===== config.mk =====
export PLATFORM = ihp-sg13g2
export DESIGN_NAME = pipo_load_arbiter_flat
export DESIGN_NICKNAME = d
export VERILOG_FILES = /design/src/rtl/pipo_load_arbiter_if.sv /design/src/rtl/pipo_load_arbiter.sv /design/src/flat_wrapper.sv
export SDC_FILE = /design/constraint.sdc
export NUM_CORES = 1
export LEC_CHECK = 0
export BUFFER_PORTS_ARGS = -buffer_cell sg13g2_buf_4
export CAP_MARGIN = 20
export CORE_AREA = 18 18 81 84
export DETAILED_ROUTE_END_ITERATION = 10
export DIE_AREA = 0 0 99 102
export GPL_TIMING_DRIVEN = 1
export PLACE_DENSITY_LB_ADDON = 0.12
export SLEW_MARGIN = 10
export SYNTH_ARGS = -nofsm -noshare
export SYNTH_HDL_FRONTEND = slang
export SYNTH_SLANG_ARGS = --single-unit

===== constraint.sdc =====
create_clock -name clk -period 3.8 [get_ports clk]
set_clock_uncertainty 0.2 [all_clocks]
set_input_delay 0.38 -clock clk [delete_from_list [all_inputs] [get_ports clk]]
set_output_delay 0.38 -clock clk [all_outputs]
set_load 0.05 [all_outputs]

===== src/rtl/pipo_load_arbiter_if.sv =====
// Handshake bundle between the requesters, the round-robin load arbiter and the
// downstream consumer of the shared PIPO register.
interface pipo_load_arbiter_if #(
   parameter int WIDTH = 4,
   parameter int N_REQ = 4
);
   localparam int SRC_W = $clog2(N_REQ);

   logic [N_REQ-1:0]       req;
   logic [N_REQ*WIDTH-1:0] data;
   logic [N_REQ-1:0]       gnt;
   logic [WIDTH-1:0]       q;
   logic [SRC_W-1:0]       q_src;
   logic                   q_valid;
   logic                   q_ready;

   modport slave (
      input  req,
      input  data,
      input  q_ready,
      output gnt,
      output q,
      output q_src,
      output q_valid
   );

   modport master (
      output req,
      output data,
      output q_ready,
      input  gnt,
      input  q,
      input  q_src,
      input  q_valid
   );
endinterface


===== src/rtl/pipo_load_arbiter.sv =====
// Round-robin load controller: picks one requester per cycle, captures its word
// into the shared output register and holds it under a valid/ready handshake.
module pipo_load_arbiter #(
   parameter int WIDTH = 4,
   parameter int N_REQ = 4
) (
   input  logic                clk,
   input  logic                rst_n,
   pipo_load_arbiter_if.slave  bus
);
   localparam int SRC_W = $clog2(N_REQ);

   localparam logic EMPTY = 1'b0;
   localparam logic FULL  = 1'b1;

   localparam logic [SRC_W:0]   NREQ_EXT = (SRC_W+1)'(N_REQ);
   localparam logic [SRC_W-1:0] LAST_IDX = SRC_W'(N_REQ - 1);

   logic [WIDTH-1:0] q_reg;
   logic [SRC_W-1:0] src_reg;
   logic             valid_reg;
   logic [SRC_W-1:0] ptr;
   logic [SRC_W-1:0] winner;
   logic [SRC_W:0]   sum;
   logic             found;
   logic             cap;

   // Search from ptr upward with one extra bit so the wrap stays below N_REQ
   // even when N_REQ is not a power of two.
   always_comb begin
      winner = '0;
      found  = 1'b0;
      sum    = '0;
      for (int k = 0; k < N_REQ; k++) begin
         sum = {1'b0, ptr} + (SRC_W+1)'(k);
         if (sum >= NREQ_EXT) begin
            sum = sum - NREQ_EXT;
         end
         if (!found && bus.req[sum[SRC_W-1:0]]) begin
            found  = 1'b1;
            winner = sum[SRC_W-1:0];
         end
      end
   end

   assign cap = rst_n & (|bus.req) & ((valid_reg == EMPTY) | bus.q_ready);

   assign bus.gnt     = cap ? (N_REQ'(1) << winner) : '0;
   assign bus.q       = q_reg;
   assign bus.q_src   = src_reg;
   assign bus.q_valid = valid_reg;

   always_ff @(posedge clk) begin
      if (!rst_n) begin
         q_reg     <= '0;
         src_reg   <= '0;
         valid_reg <= EMPTY;
         ptr       <= '0;
      end else if (cap) begin
         q_reg     <= bus.data[int'(winner)*WIDTH +: WIDTH];
         src_reg   <= winner;
         valid_reg <= FULL;
         ptr       <= (winner == LAST_IDX) ? '0 : winner + SRC_W'(1);
      end else if (valid_reg == FULL && bus.q_ready) begin
         valid_reg <= EMPTY;
      end
   end
endmodule


===== src/flat_wrapper.sv =====
// flat-port wrapper written by rule: the top's interface ports become plain ports
module pipo_load_arbiter_flat 
#(
   parameter int WIDTH = 4,
   parameter int N_REQ = 4
)
  (clk, rst_n, bus_req, bus_data, bus_q_ready, bus_gnt, bus_q, bus_q_src, bus_q_valid);
  pipo_load_arbiter_if #(.WIDTH(WIDTH), .N_REQ(N_REQ)) bus_i ();
  input  logic clk;
  input  logic rst_n;
  input wire logic [$bits(bus_i.req)-1:0] bus_req;
  input wire logic [$bits(bus_i.data)-1:0] bus_data;
  input wire logic [$bits(bus_i.q_ready)-1:0] bus_q_ready;
  output wire logic [$bits(bus_i.gnt)-1:0] bus_gnt;
  output wire logic [$bits(bus_i.q)-1:0] bus_q;
  output wire logic [$bits(bus_i.q_src)-1:0] bus_q_src;
  output wire logic [$bits(bus_i.q_valid)-1:0] bus_q_valid;
  assign bus_i.req = bus_req;
  assign bus_i.data = bus_data;
  assign bus_i.q_ready = bus_q_ready;
  assign bus_gnt = bus_i.gnt;
  assign bus_q = bus_i.q;
  assign bus_q_src = bus_i.q_src;
  assign bus_q_valid = bus_i.q_valid;
  pipo_load_arbiter #(.WIDTH(WIDTH), .N_REQ(N_REQ)) u_core (.clk(clk), .rst_n(rst_n), .bus(bus_i));
endmodule

==> impl_metrics.csv, run 1 <==
group,metric,value,unit
grt,grt_pass1_vias,696,
final_layout,fin_util,0.445,
clock_network,clk_pin_slew_worst_paths,0.06,ns
sta,finalSetupViolations,0,
place,dpl_worst_slack,1.77,ns
floorplan,initial_core_util,0.301,
pwr,powerDensity,160,mW/mm^2
final_layout,antenna_cells,0,
detailed_routing,ant_nets,0,
detailed_routing,vias_per_cell,5.25,
synthesis,synth_top_cells_by_count,"9 x and2_1, 9 x dfrbpq_1, 7 x inv_1, 5 x nand2b_1",
clock_network,cts_tree,"done",
grt,overflow,0,
floorplan,fp.dieArea,0.0101,sq mm
worst_setup_path,cp_num_buf_inv,3,
grt,globalRouteTotalUtil,0.0411,
worst_setup_path,worstPathArrival,1.45,ns
worst_setup_path,crit_chain,"buf_4 -> nor4_1 -> nand3b_1 -> buf_1 -> nand2b_1 -> nor2_1 -> buf_4",
pwr,vdd_drop_max,0.000744,V
detailed_routing,vias,630,
worst_setup_path,max_stage_delay,0.25,ns
detailed_routing,wire_per_inst,22.8,microns
detailed_routing,totalWireLength,2740,microns
floorplan,taps,0,
detailed_routing,wl_metal2,1400,microns
grt,antenna_found_initial,0,
clock_network,postCtsSetupBuffers,0,
pwr,total_power,0.285,mW
sta,fin_crit_sh,0.533,
sta,period_needed,2.03,ns
worst_setup_path,crit_type,"in2out",
final_layout,syn2layout_area_growth,47.7,%
synthesis,yosysSeqAreaShare,0.365,
clock_network,root_buffer,"buf_2",
synthesis,avgSynthCellArea,16.6,sq um
synthesis,synth_cell_types,27,
clock_network,cts_resized,0,
job,drv_cap,0,
synthesis,netlist_area,0.00121,sq mm
final_layout,largest_reg_flops,4,
sta,slew_viol_final,0,
sta,drv_fanout,0,
detailed_routing,route.metal3.wl,1280,microns
sta,fin_setup_tns,0,ns
sta,hold_viol,0,
sta,holdWs,0.129,ns
final_layout,fill_cells,252,
clock_network,clk_latency,0.16,ns
floorplan,die_w,99,microns
sta,setup_slack,1.77,ns
worst_setup_path,crit_path_end_kind,"output port",
worst_setup_path,crit_fanout,8,
synthesis,synth_area_leaders,"dfrbpq_1 36%, mux4_1 13%, and2_1 6.8%",
synthesis,yosys.area.top_type,"dfrbpq_1",
clock_network,cts_htree_levels,1,
worst_setup_path,critPathMostFrequentCell,"buf_4",
pwr,p_leak,150,nW
sta,slew-limit-headroom,0.900,
detailed_routing,drc,0,
final_layout,drive_gt1_frac,0.350,
place,gp_routability_congestion,0.519,
final_layout,finalNetCount,144,
clock_network,cts_hold_buf,0,
clock_network,clock-sinks,9,
place,dpl.hpwl,2280,microns
grt,grt_max_degree,9,
outcome,outcome,"completed",
detailed_routing,drtIter0Drc,27,
worst_setup_path,cp_data_required_time,3.22,ns
worst_setup_path,cpLargestDelayFamily,"simple AND/OR/NAND/NOR gates",
synthesis,synth_cells,73,
grt,grt_pass1_wl,4420,microns
floorplan,core_area,0.00401,sq mm
sta,tightest_slew,0.252,ns
detailed_routing,highest_layer,"Metal4",
floorplan,die_h,102,microns
floorplan,std_cell_rows,17,
clock_network,cts_made_buffers,3,
place,port-buffer-count,33,
synthesis,ys_seq_elements,9,
detailed_routing,firstDrtPassIters,4,
sta,fmax,0.494,GHz
synthesis,ys.flop_type,"dfrbpq_1",
detailed_routing,dr_wl_metal4,59,microns
sta,rsz0062_at_grt,"no",
clock_network,clockBufferDepth,2,
worst_setup_path,slowest_stage,"nor4_1",
synthesis,yosys_warnings,1,
floorplan,pin_count,34,
synthesis,synth_top_area_share,0.365,
min_path,hold_path_class,"reg2reg",
worst_setup_path,cp-start-kind,"primary input",
final cells by class:
type	instances	area, sq um	area share
repair buffers	36	501	0.280
clock inverters	1	5.44	0.00305
inverters	7	38.1	0.0213
flip-flops and latches	9	441	0.247
tie cells	9	65.3	0.0366
multi-input cells	55	708	0.396
clock buffers	3	27.2	0.0152
layer usage:
metal | up-vias | global-route usage
Metal1 | 355 | -
Metal2 | 263 | 0.102
Metal3 | 12 | 0.0654
Metal4 | 0 | 0
Metal5 | - | 0
path summary, 6_finish.rpt:
kind / start / end / slack, ns / cells past startpoint
max: bus_req[3] / bus_gnt[0] / 1.77 / 7
min: u_core.bus.q_valid / u_core.bus.q_valid / 0.13 / 2
max reg2reg: u_core.ptr[1] / u_core.bus.q[3] / 2.38 / 6
min reg2reg: u_core.bus.q_valid / u_core.bus.q_valid / 0.13 / 2
power by group:
group | total [mW] | internal [mW] | switching, mW
combinational | 0.100 | 0.0515 | 0.0487
clock | 0.0388 | 0.0165 | 0.0222
sequential | 0.146 | 0.142 | 0.00449
logic make-up after synthesis:
| logic type | after synthesis | share of synthesized area |
|---|---|---|
| AO/OA/AOI/OAI | 7 | 0.0645 |
| buffers and inverters | 8 | 0.0435 |
| flip-flops | 9 | 0.365 |
| multiplexers | 9 | 0.203 |
| other | 1 | 0.00601 |
| AND/OR/NAND/NOR | 39 | 0.318 |
worst min-delay path, stage by stage (launching register included):
cell and delay (ns):
dfrbpq_1 0.19, nand2b_1 0.05, a21oi_1 0.06
cells in the final DEF (no fill, tap or decap), drive strengths merged:
master  count
nand2       3
a221oi      2
dfrbpq      9
and4        1
mux2        5
nor2        5
or4         1
or2         1
a21oi       2
a22oi       2
nand4       1
mux4        4
nor4        3
o21ai       1
nand3b      1
nor2b       4
nand2b      5
buf        39
inv         8
nor3        4
tiehi       9
and2        9
nand3       1
per-stage QoR:
stage                     instance area [sq um]  cells
after floorplan                            1270     81
after global placement                     1750    116
after detailed placement                   1750    116
after CTS                                  1790    120
after global routing                       1790    120
final                                      1790    120
(Power assumes the default switching activity.)
==> run 2, diff against run 1 <==
clock period = 2 ns   (was 3.8 ns; I/O delays follow)
==> impl_metrics.csv, run 2 (synthesis results as in run 1) <==
group,metric,value,unit
clock_network,cts_hold_buf,0,
detailed_routing,drc,0,
final_layout,fill_cells,246,
grt,grt_pass1_wl,4470,microns
worst_setup_path,cpLargestDelayFamily,"simple AND/OR/NAND/NOR gates",
final_layout,multi_input_area,708,sq um
worst_setup_path,cp_data_required_time,1.60,ns
clock_network,clk_latency,0.16,ns
sta,fmax,0.586,GHz
min_path,hold_path_class,"in2reg",
sta,holdWs,0.0589,ns
place,dpl-instance-area,0.00176,sq mm
detailed_routing,vias,625,
detailed_routing,route.metal3.wl,1410,microns
worst_setup_path,crit_type,"reg2out",
detailed_routing,ant_nets,0,
floorplan,core_area,0.00401,sq mm
final_layout,drive_gt1_frac,0.347,
grt,antenna_found_initial,0,
floorplan,die_h,102,microns
worst_setup_path,cp-start-kind,"flip-flop",
sta,tightest_slew,0.269,ns
clock_network,clockBufferDepth,2,
floorplan,pin_count,34,
sta,rsz0062_at_grt,"no",
pwr,total_power,0.545,mW
sta,period_needed,1.71,ns
worst_setup_path,cp_num_buf_inv,3,
sta,fin_setup_tns,0,ns
floorplan,taps,0,
worst_setup_path,crit_path_end_kind,"output port",
outcome,outcome,"completed",
final_layout,postLayoutCellArea,0.00179,sq mm
job,drv_cap,0,
clock_network,cts_resized,0,
clock_network,clock-sinks,9,
final_layout,register_area,441,sq um
clock_network,root_buffer,"buf_2",
place,port-buffer-count,33,
sta,hold_viol,0,
final_layout,finalNetCount,145,
final_layout,largest_reg_flops,4,
grt,globalRouteTotalUtil,0.0405,
worst_setup_path,crit_fanout,8,
detailed_routing,wl_metal2,1350,microns
final_layout,antenna_cells,0,
place,gp_routability_congestion,0.525,
detailed_routing,drtIter0Drc,40,
final_layout,syn2layout_area_growth,48.3,%
detailed_routing,firstDrtPassIters,4,
final_layout,final_common_cell,"buf_4",
detailed_routing,wire_per_inst,22.9,microns
sta,fin_crit_sh,0.853,
final_layout,final_cell_mix,"33 x buf_4, 9 x and2_1, 9 x dfrbpq_1, 9 x tiehi, 8 x inv_1",
floorplan,initial_core_util,0.301,
pwr,p_leak,152,nW
sta,drv_fanout,0,
grt,overflow,0,
detailed_routing,dr_wl_metal4,18,microns
clock_network,cts_made_buffers,3,
detailed_routing,vias_per_cell,5.17,
floorplan,fp.dieArea,0.0101,sq mm
detailed_routing,highest_layer,"Metal4",
worst_setup_path,worstPathArrival,1.31,ns
worst_setup_path,max_stage_delay,0.26,ns
grt,grt_pass1_vias,697,
sta,slew-limit-headroom,0.893,
worst_setup_path,crit_chain,"buf_1 -> nand2_1 -> a221oi_1 -> nor2_2 -> inv_1 -> nor3_1 -> buf_4",
clock_network,cts_tree,"done",
clock_network,postCtsSetupBuffers,0,
pwr,powerDensity,304,mW/mm^2
floorplan,die_w,99,microns
sta,finalSetupViolations,0,
clock_network,cts_htree_levels,1,
pwr,vdd_drop_max,0.00138,V
worst_setup_path,slowest_stage,"nor2_2",
grt,grt_max_degree,9,
floorplan,std_cell_rows,17,
detailed_routing,totalWireLength,2770,microns
clock_network,clk_pin_slew_worst_paths,0.06,ns
sta,slew_viol_final,0,
place,dpl.hpwl,2360,microns
run 2: final cells by class:
type                            count  area share
Clock buffer                        3      0.0152
Clock inverter                      1     0.00304
Inverter                            7      0.0213
Multi-Input combinational cell     55       0.395
Sequential cell                     9       0.246
Tie cell                            9      0.0364
Timing Repair Buffer               37       0.283
run 2: per-stage QoR:
step                cells   util  setup slack, ns
floorplan              81      -            0.398
global placement      117  0.439            0.466
CTS                   121  0.447            0.267
finish                121  0.447            0.295
global route          121  0.447            0.165
detailed placement    117  0.439            0.425
run 2: final timing paths:
kind / start / end / cells after the start / slack (ns)
hold / removal: bus_q_ready / u_core.bus.q_valid / 3 / 0.06
setup reg to reg: u_core.ptr[1] / u_core.bus.q[3] / 6 / 0.52
hold reg to reg: u_core.bus.q_valid / u_core.bus.q_valid / 2 / 0.13
setup / recovery: u_core.ptr[1] / bus_gnt[3] / 7 / 0.29
run 2: per-layer routing:
metal	vias up	GRT usage
Metal5	-	0
Metal4	0	0
Metal3	2	0.0717
Metal2	265	0.0917
Metal1	358	-
run 2: power breakdown:
group          switching, mW  internal (mW)
Clock                 0.0436         0.0314
Sequential            0.0105          0.269
Combinational         0.0918         0.0982
run 2: worst min-delay path: stages:
cell      delay (ns)
buf_4           0.06
nand2b_1        0.08
a21oi_1         0.06
==> run 3, diff against run 2 <==
CELL_PAD_IN_SITES_DETAIL_PLACEMENT = 1   (was unset)
CELL_PAD_IN_SITES_GLOBAL_PLACEMENT = 2   (was unset)
CORE_AREA = unset   (was 18 18 81 84)
CORE_UTILIZATION = 29   (was unset)
DIE_AREA = unset   (was 0 0 99 102)
==> impl_metrics.csv, run 3 (synthesis results as in run 1) <==
group,metric,value,unit
place,dpl.hpwl,2630,microns
clock_network,cts_made_buffers,3,
grt,globalRouteTotalUtil,0.0474,
outcome,outcome,"completed",
clock_network,clk_latency,0.17,ns
pwr,powerDensity,306,mW/mm^2
grt,grt_pass1_wl,4930,microns
sta,fmax,0.574,GHz
sta,slew_viol_final,0,
sta,rsz0062_at_grt,"no",
floorplan,initial_core_util,0.313,
worst_setup_path,r2r-start,"u_core.ptr[1]",
worst_setup_path,max_stage_delay,0.24,ns
detailed_routing,vias,652,
place,dpl_worst_slack,0.411,ns
final_layout,multi_input_area,708,sq um
clock_network,cts_hold_buf,0,
worst_setup_path,cp.depth,6,
detailed_routing,wire_per_inst,26.3,microns
final_layout,finalNetCount,144,
worst_setup_path,cp-start-kind,"flip-flop",
pwr,swShare,0.270,
final_layout,largest_reg_flops,4,
grt,antenna_found_initial,0,
floorplan,core_area,0.00386,sq mm
worst_setup_path,slowest_stage,"dfrbpq_1",
final_layout,antenna_cells,0,
place,port-buffer-count,33,
clock_network,postCtsSetupBuffers,0,
final_layout,syn2layout_area_growth,47.7,%
floorplan,die_h,99.6,microns
detailed_routing,dr_wl_metal4,13,microns
pwr,cellInternalPower,0.398,mW
detailed_routing,wl_metal2,1690,microns
worst_setup_path,crit_fanout,8,
clock_network,cts_resized,0,
detailed_routing,drc,0,
worst_setup_path,r2r_end,"u_core.bus.q[3]",
detailed_routing,drtIter0Drc,27,
final_layout,final_common_cell,"buf_4",
grt,overflow,0,
pwr,seqPwrFrac,0.510,
floorplan,std_cell_rows,16,
worst_setup_path,cp_num_buf_inv,2,
final_layout,final_cell_mix,"33 x buf_4, 9 x and2_1, 9 x dfrbpq_1, 9 x tiehi, 8 x inv_1",
final_layout,fill_cells,278,
detailed_routing,firstDrtPassIters,4,
worst_setup_path,cp_data_required_time,1.60,ns
floorplan,fp.dieArea,0.00991,sq mm
sta,fin_crit_sh,0.871,
sta,holdWs,0.0913,ns
pwr,power.switching,0.148,mW
detailed_routing,vias_per_cell,5.43,
clock_network,root_buffer,"buf_2",
clock_network,clock-sinks,9,
floorplan,taps,0,
worst_setup_path,crit_chain,"buf_1 -> nand2_1 -> a221oi_1 -> nor2_2 -> nor3_1 -> buf_4",
sta,slew-limit-headroom,0.875,
sta,finalSetupViolations,0,
sta,fin_setup_tns,0,ns
worst_setup_path,rr_worst_depth,6,
sta,tightest_slew,0.312,ns
min_path,hp-start,"bus_q_ready",
job,drv_cap,0,
min_path,holdPathEnd,"u_core.bus.q_valid",
min_path,hold_path_class,"in2reg",
final_layout,drive_gt1_frac,0.350,
final_layout,register_area,441,sq um
sta,hold_viol,0,
sta,drv_fanout,0,
pwr,pwr-share-comb,0.354,
detailed_routing,ant_nets,0,
worst_setup_path,cpLargestDelayFamily,"simple AND/OR/NAND/NOR gates",
place,gp_routability_congestion,0.523,
worst_setup_path,worstPathArrival,1.34,ns
detailed_routing,totalWireLength,3150,microns
worst_setup_path,reg2reg_setup_slack,0.49,ns
pwr,total_power,0.546,mW
pwr,vdd_drop_max,0.00132,V
grt,grt_pass1_vias,730,
clock_network,cts_htree_levels,1,
sta,setup_slack,0.259,ns
clock_network,cts_tree,"done",
floorplan,die_w,99.6,microns
pwr,clockPowerShare,0.136,
clock_network,clk_pin_slew_worst_paths,0.07,ns
final_layout,fin_util,0.462,
clock_network,clockBufferDepth,2,
sta,period_needed,1.74,ns
grt,grt_max_degree,9,
min_path,holdPathStages,3,
detailed_routing,route.metal3.wl,1450,microns
floorplan,pin_count,34,
pwr,p_leak,132,nW
worst_setup_path,crit_type,"reg2out",
worst_setup_path,crit_path_end_kind,"output port",
## run 3: layer usage
layer | vias to the layer above | global-route usage | part of all wire
Metal3 | 2 | 0.0790 | 0.46
Metal4 | 0 | 0 | 0.0041
Metal5 | - | 0 | 0
Metal1 | 356 | - | -
Metal2 | 294 | 0.115 | 0.54
## run 3: metrics by stage
step	area, sq um	cells
floorplan	1270	81
global placement	1750	116
detailed placement	1750	116
CTS	1790	120
global route	1790	120
finish	1790	120
## run 3: how the worst max path moves through the flow
| stage | from | endpoint | slack (ns) |
|---|---|---|---|
| after global routing | u_core.ptr[1] | bus_gnt[1] | 0.13 |
| after detailed placement | bus_req[2] | bus_gnt[3] | 0.41 |
| after global placement | bus_req[2] | bus_gnt[3] | 0.46 |
| after floorplan | bus_req[2] | bus_gnt[3] | 0.40 |
| final | u_core.ptr[1] | bus_gnt[1] | 0.26 |
| after CTS | u_core.ptr[1] | bus_gnt[1] | 0.24 |
## run 3: power groups by stage
stage | clock network [mW] | registers [mW] | logic, mW
after floorplan | 0 | 0.309 | 0.0945
after global placement | 0 | 0.283 | 0.192
after detailed placement | 0 | 0.283 | 0.194
after CTS | 0.0783 | 0.279 | 0.195
after global routing | 0.0856 | 0.281 | 0.207
final | 0.0742 | 0.279 | 0.193
## run 3: layout make-up
cell class / instances / area share
sequential: 9 / 0.247
clock buffer: 3 / 0.0152
tie: 9 / 0.0366
inverter: 7 / 0.0213
multi-input combinational: 55 / 0.396
timing repair buffer: 36 / 0.280
clock inverter: 1 / 0.00305
## run 3: worst reg2reg max path: stages, from the launching register on
cell,delay (ns)
dfrbpq_1,0.24
buf_1,0.15
nand2_1,0.07
a221oi_1,0.22
nor2_2,0.18
mux4_1,0.24
mux2_1,0.10
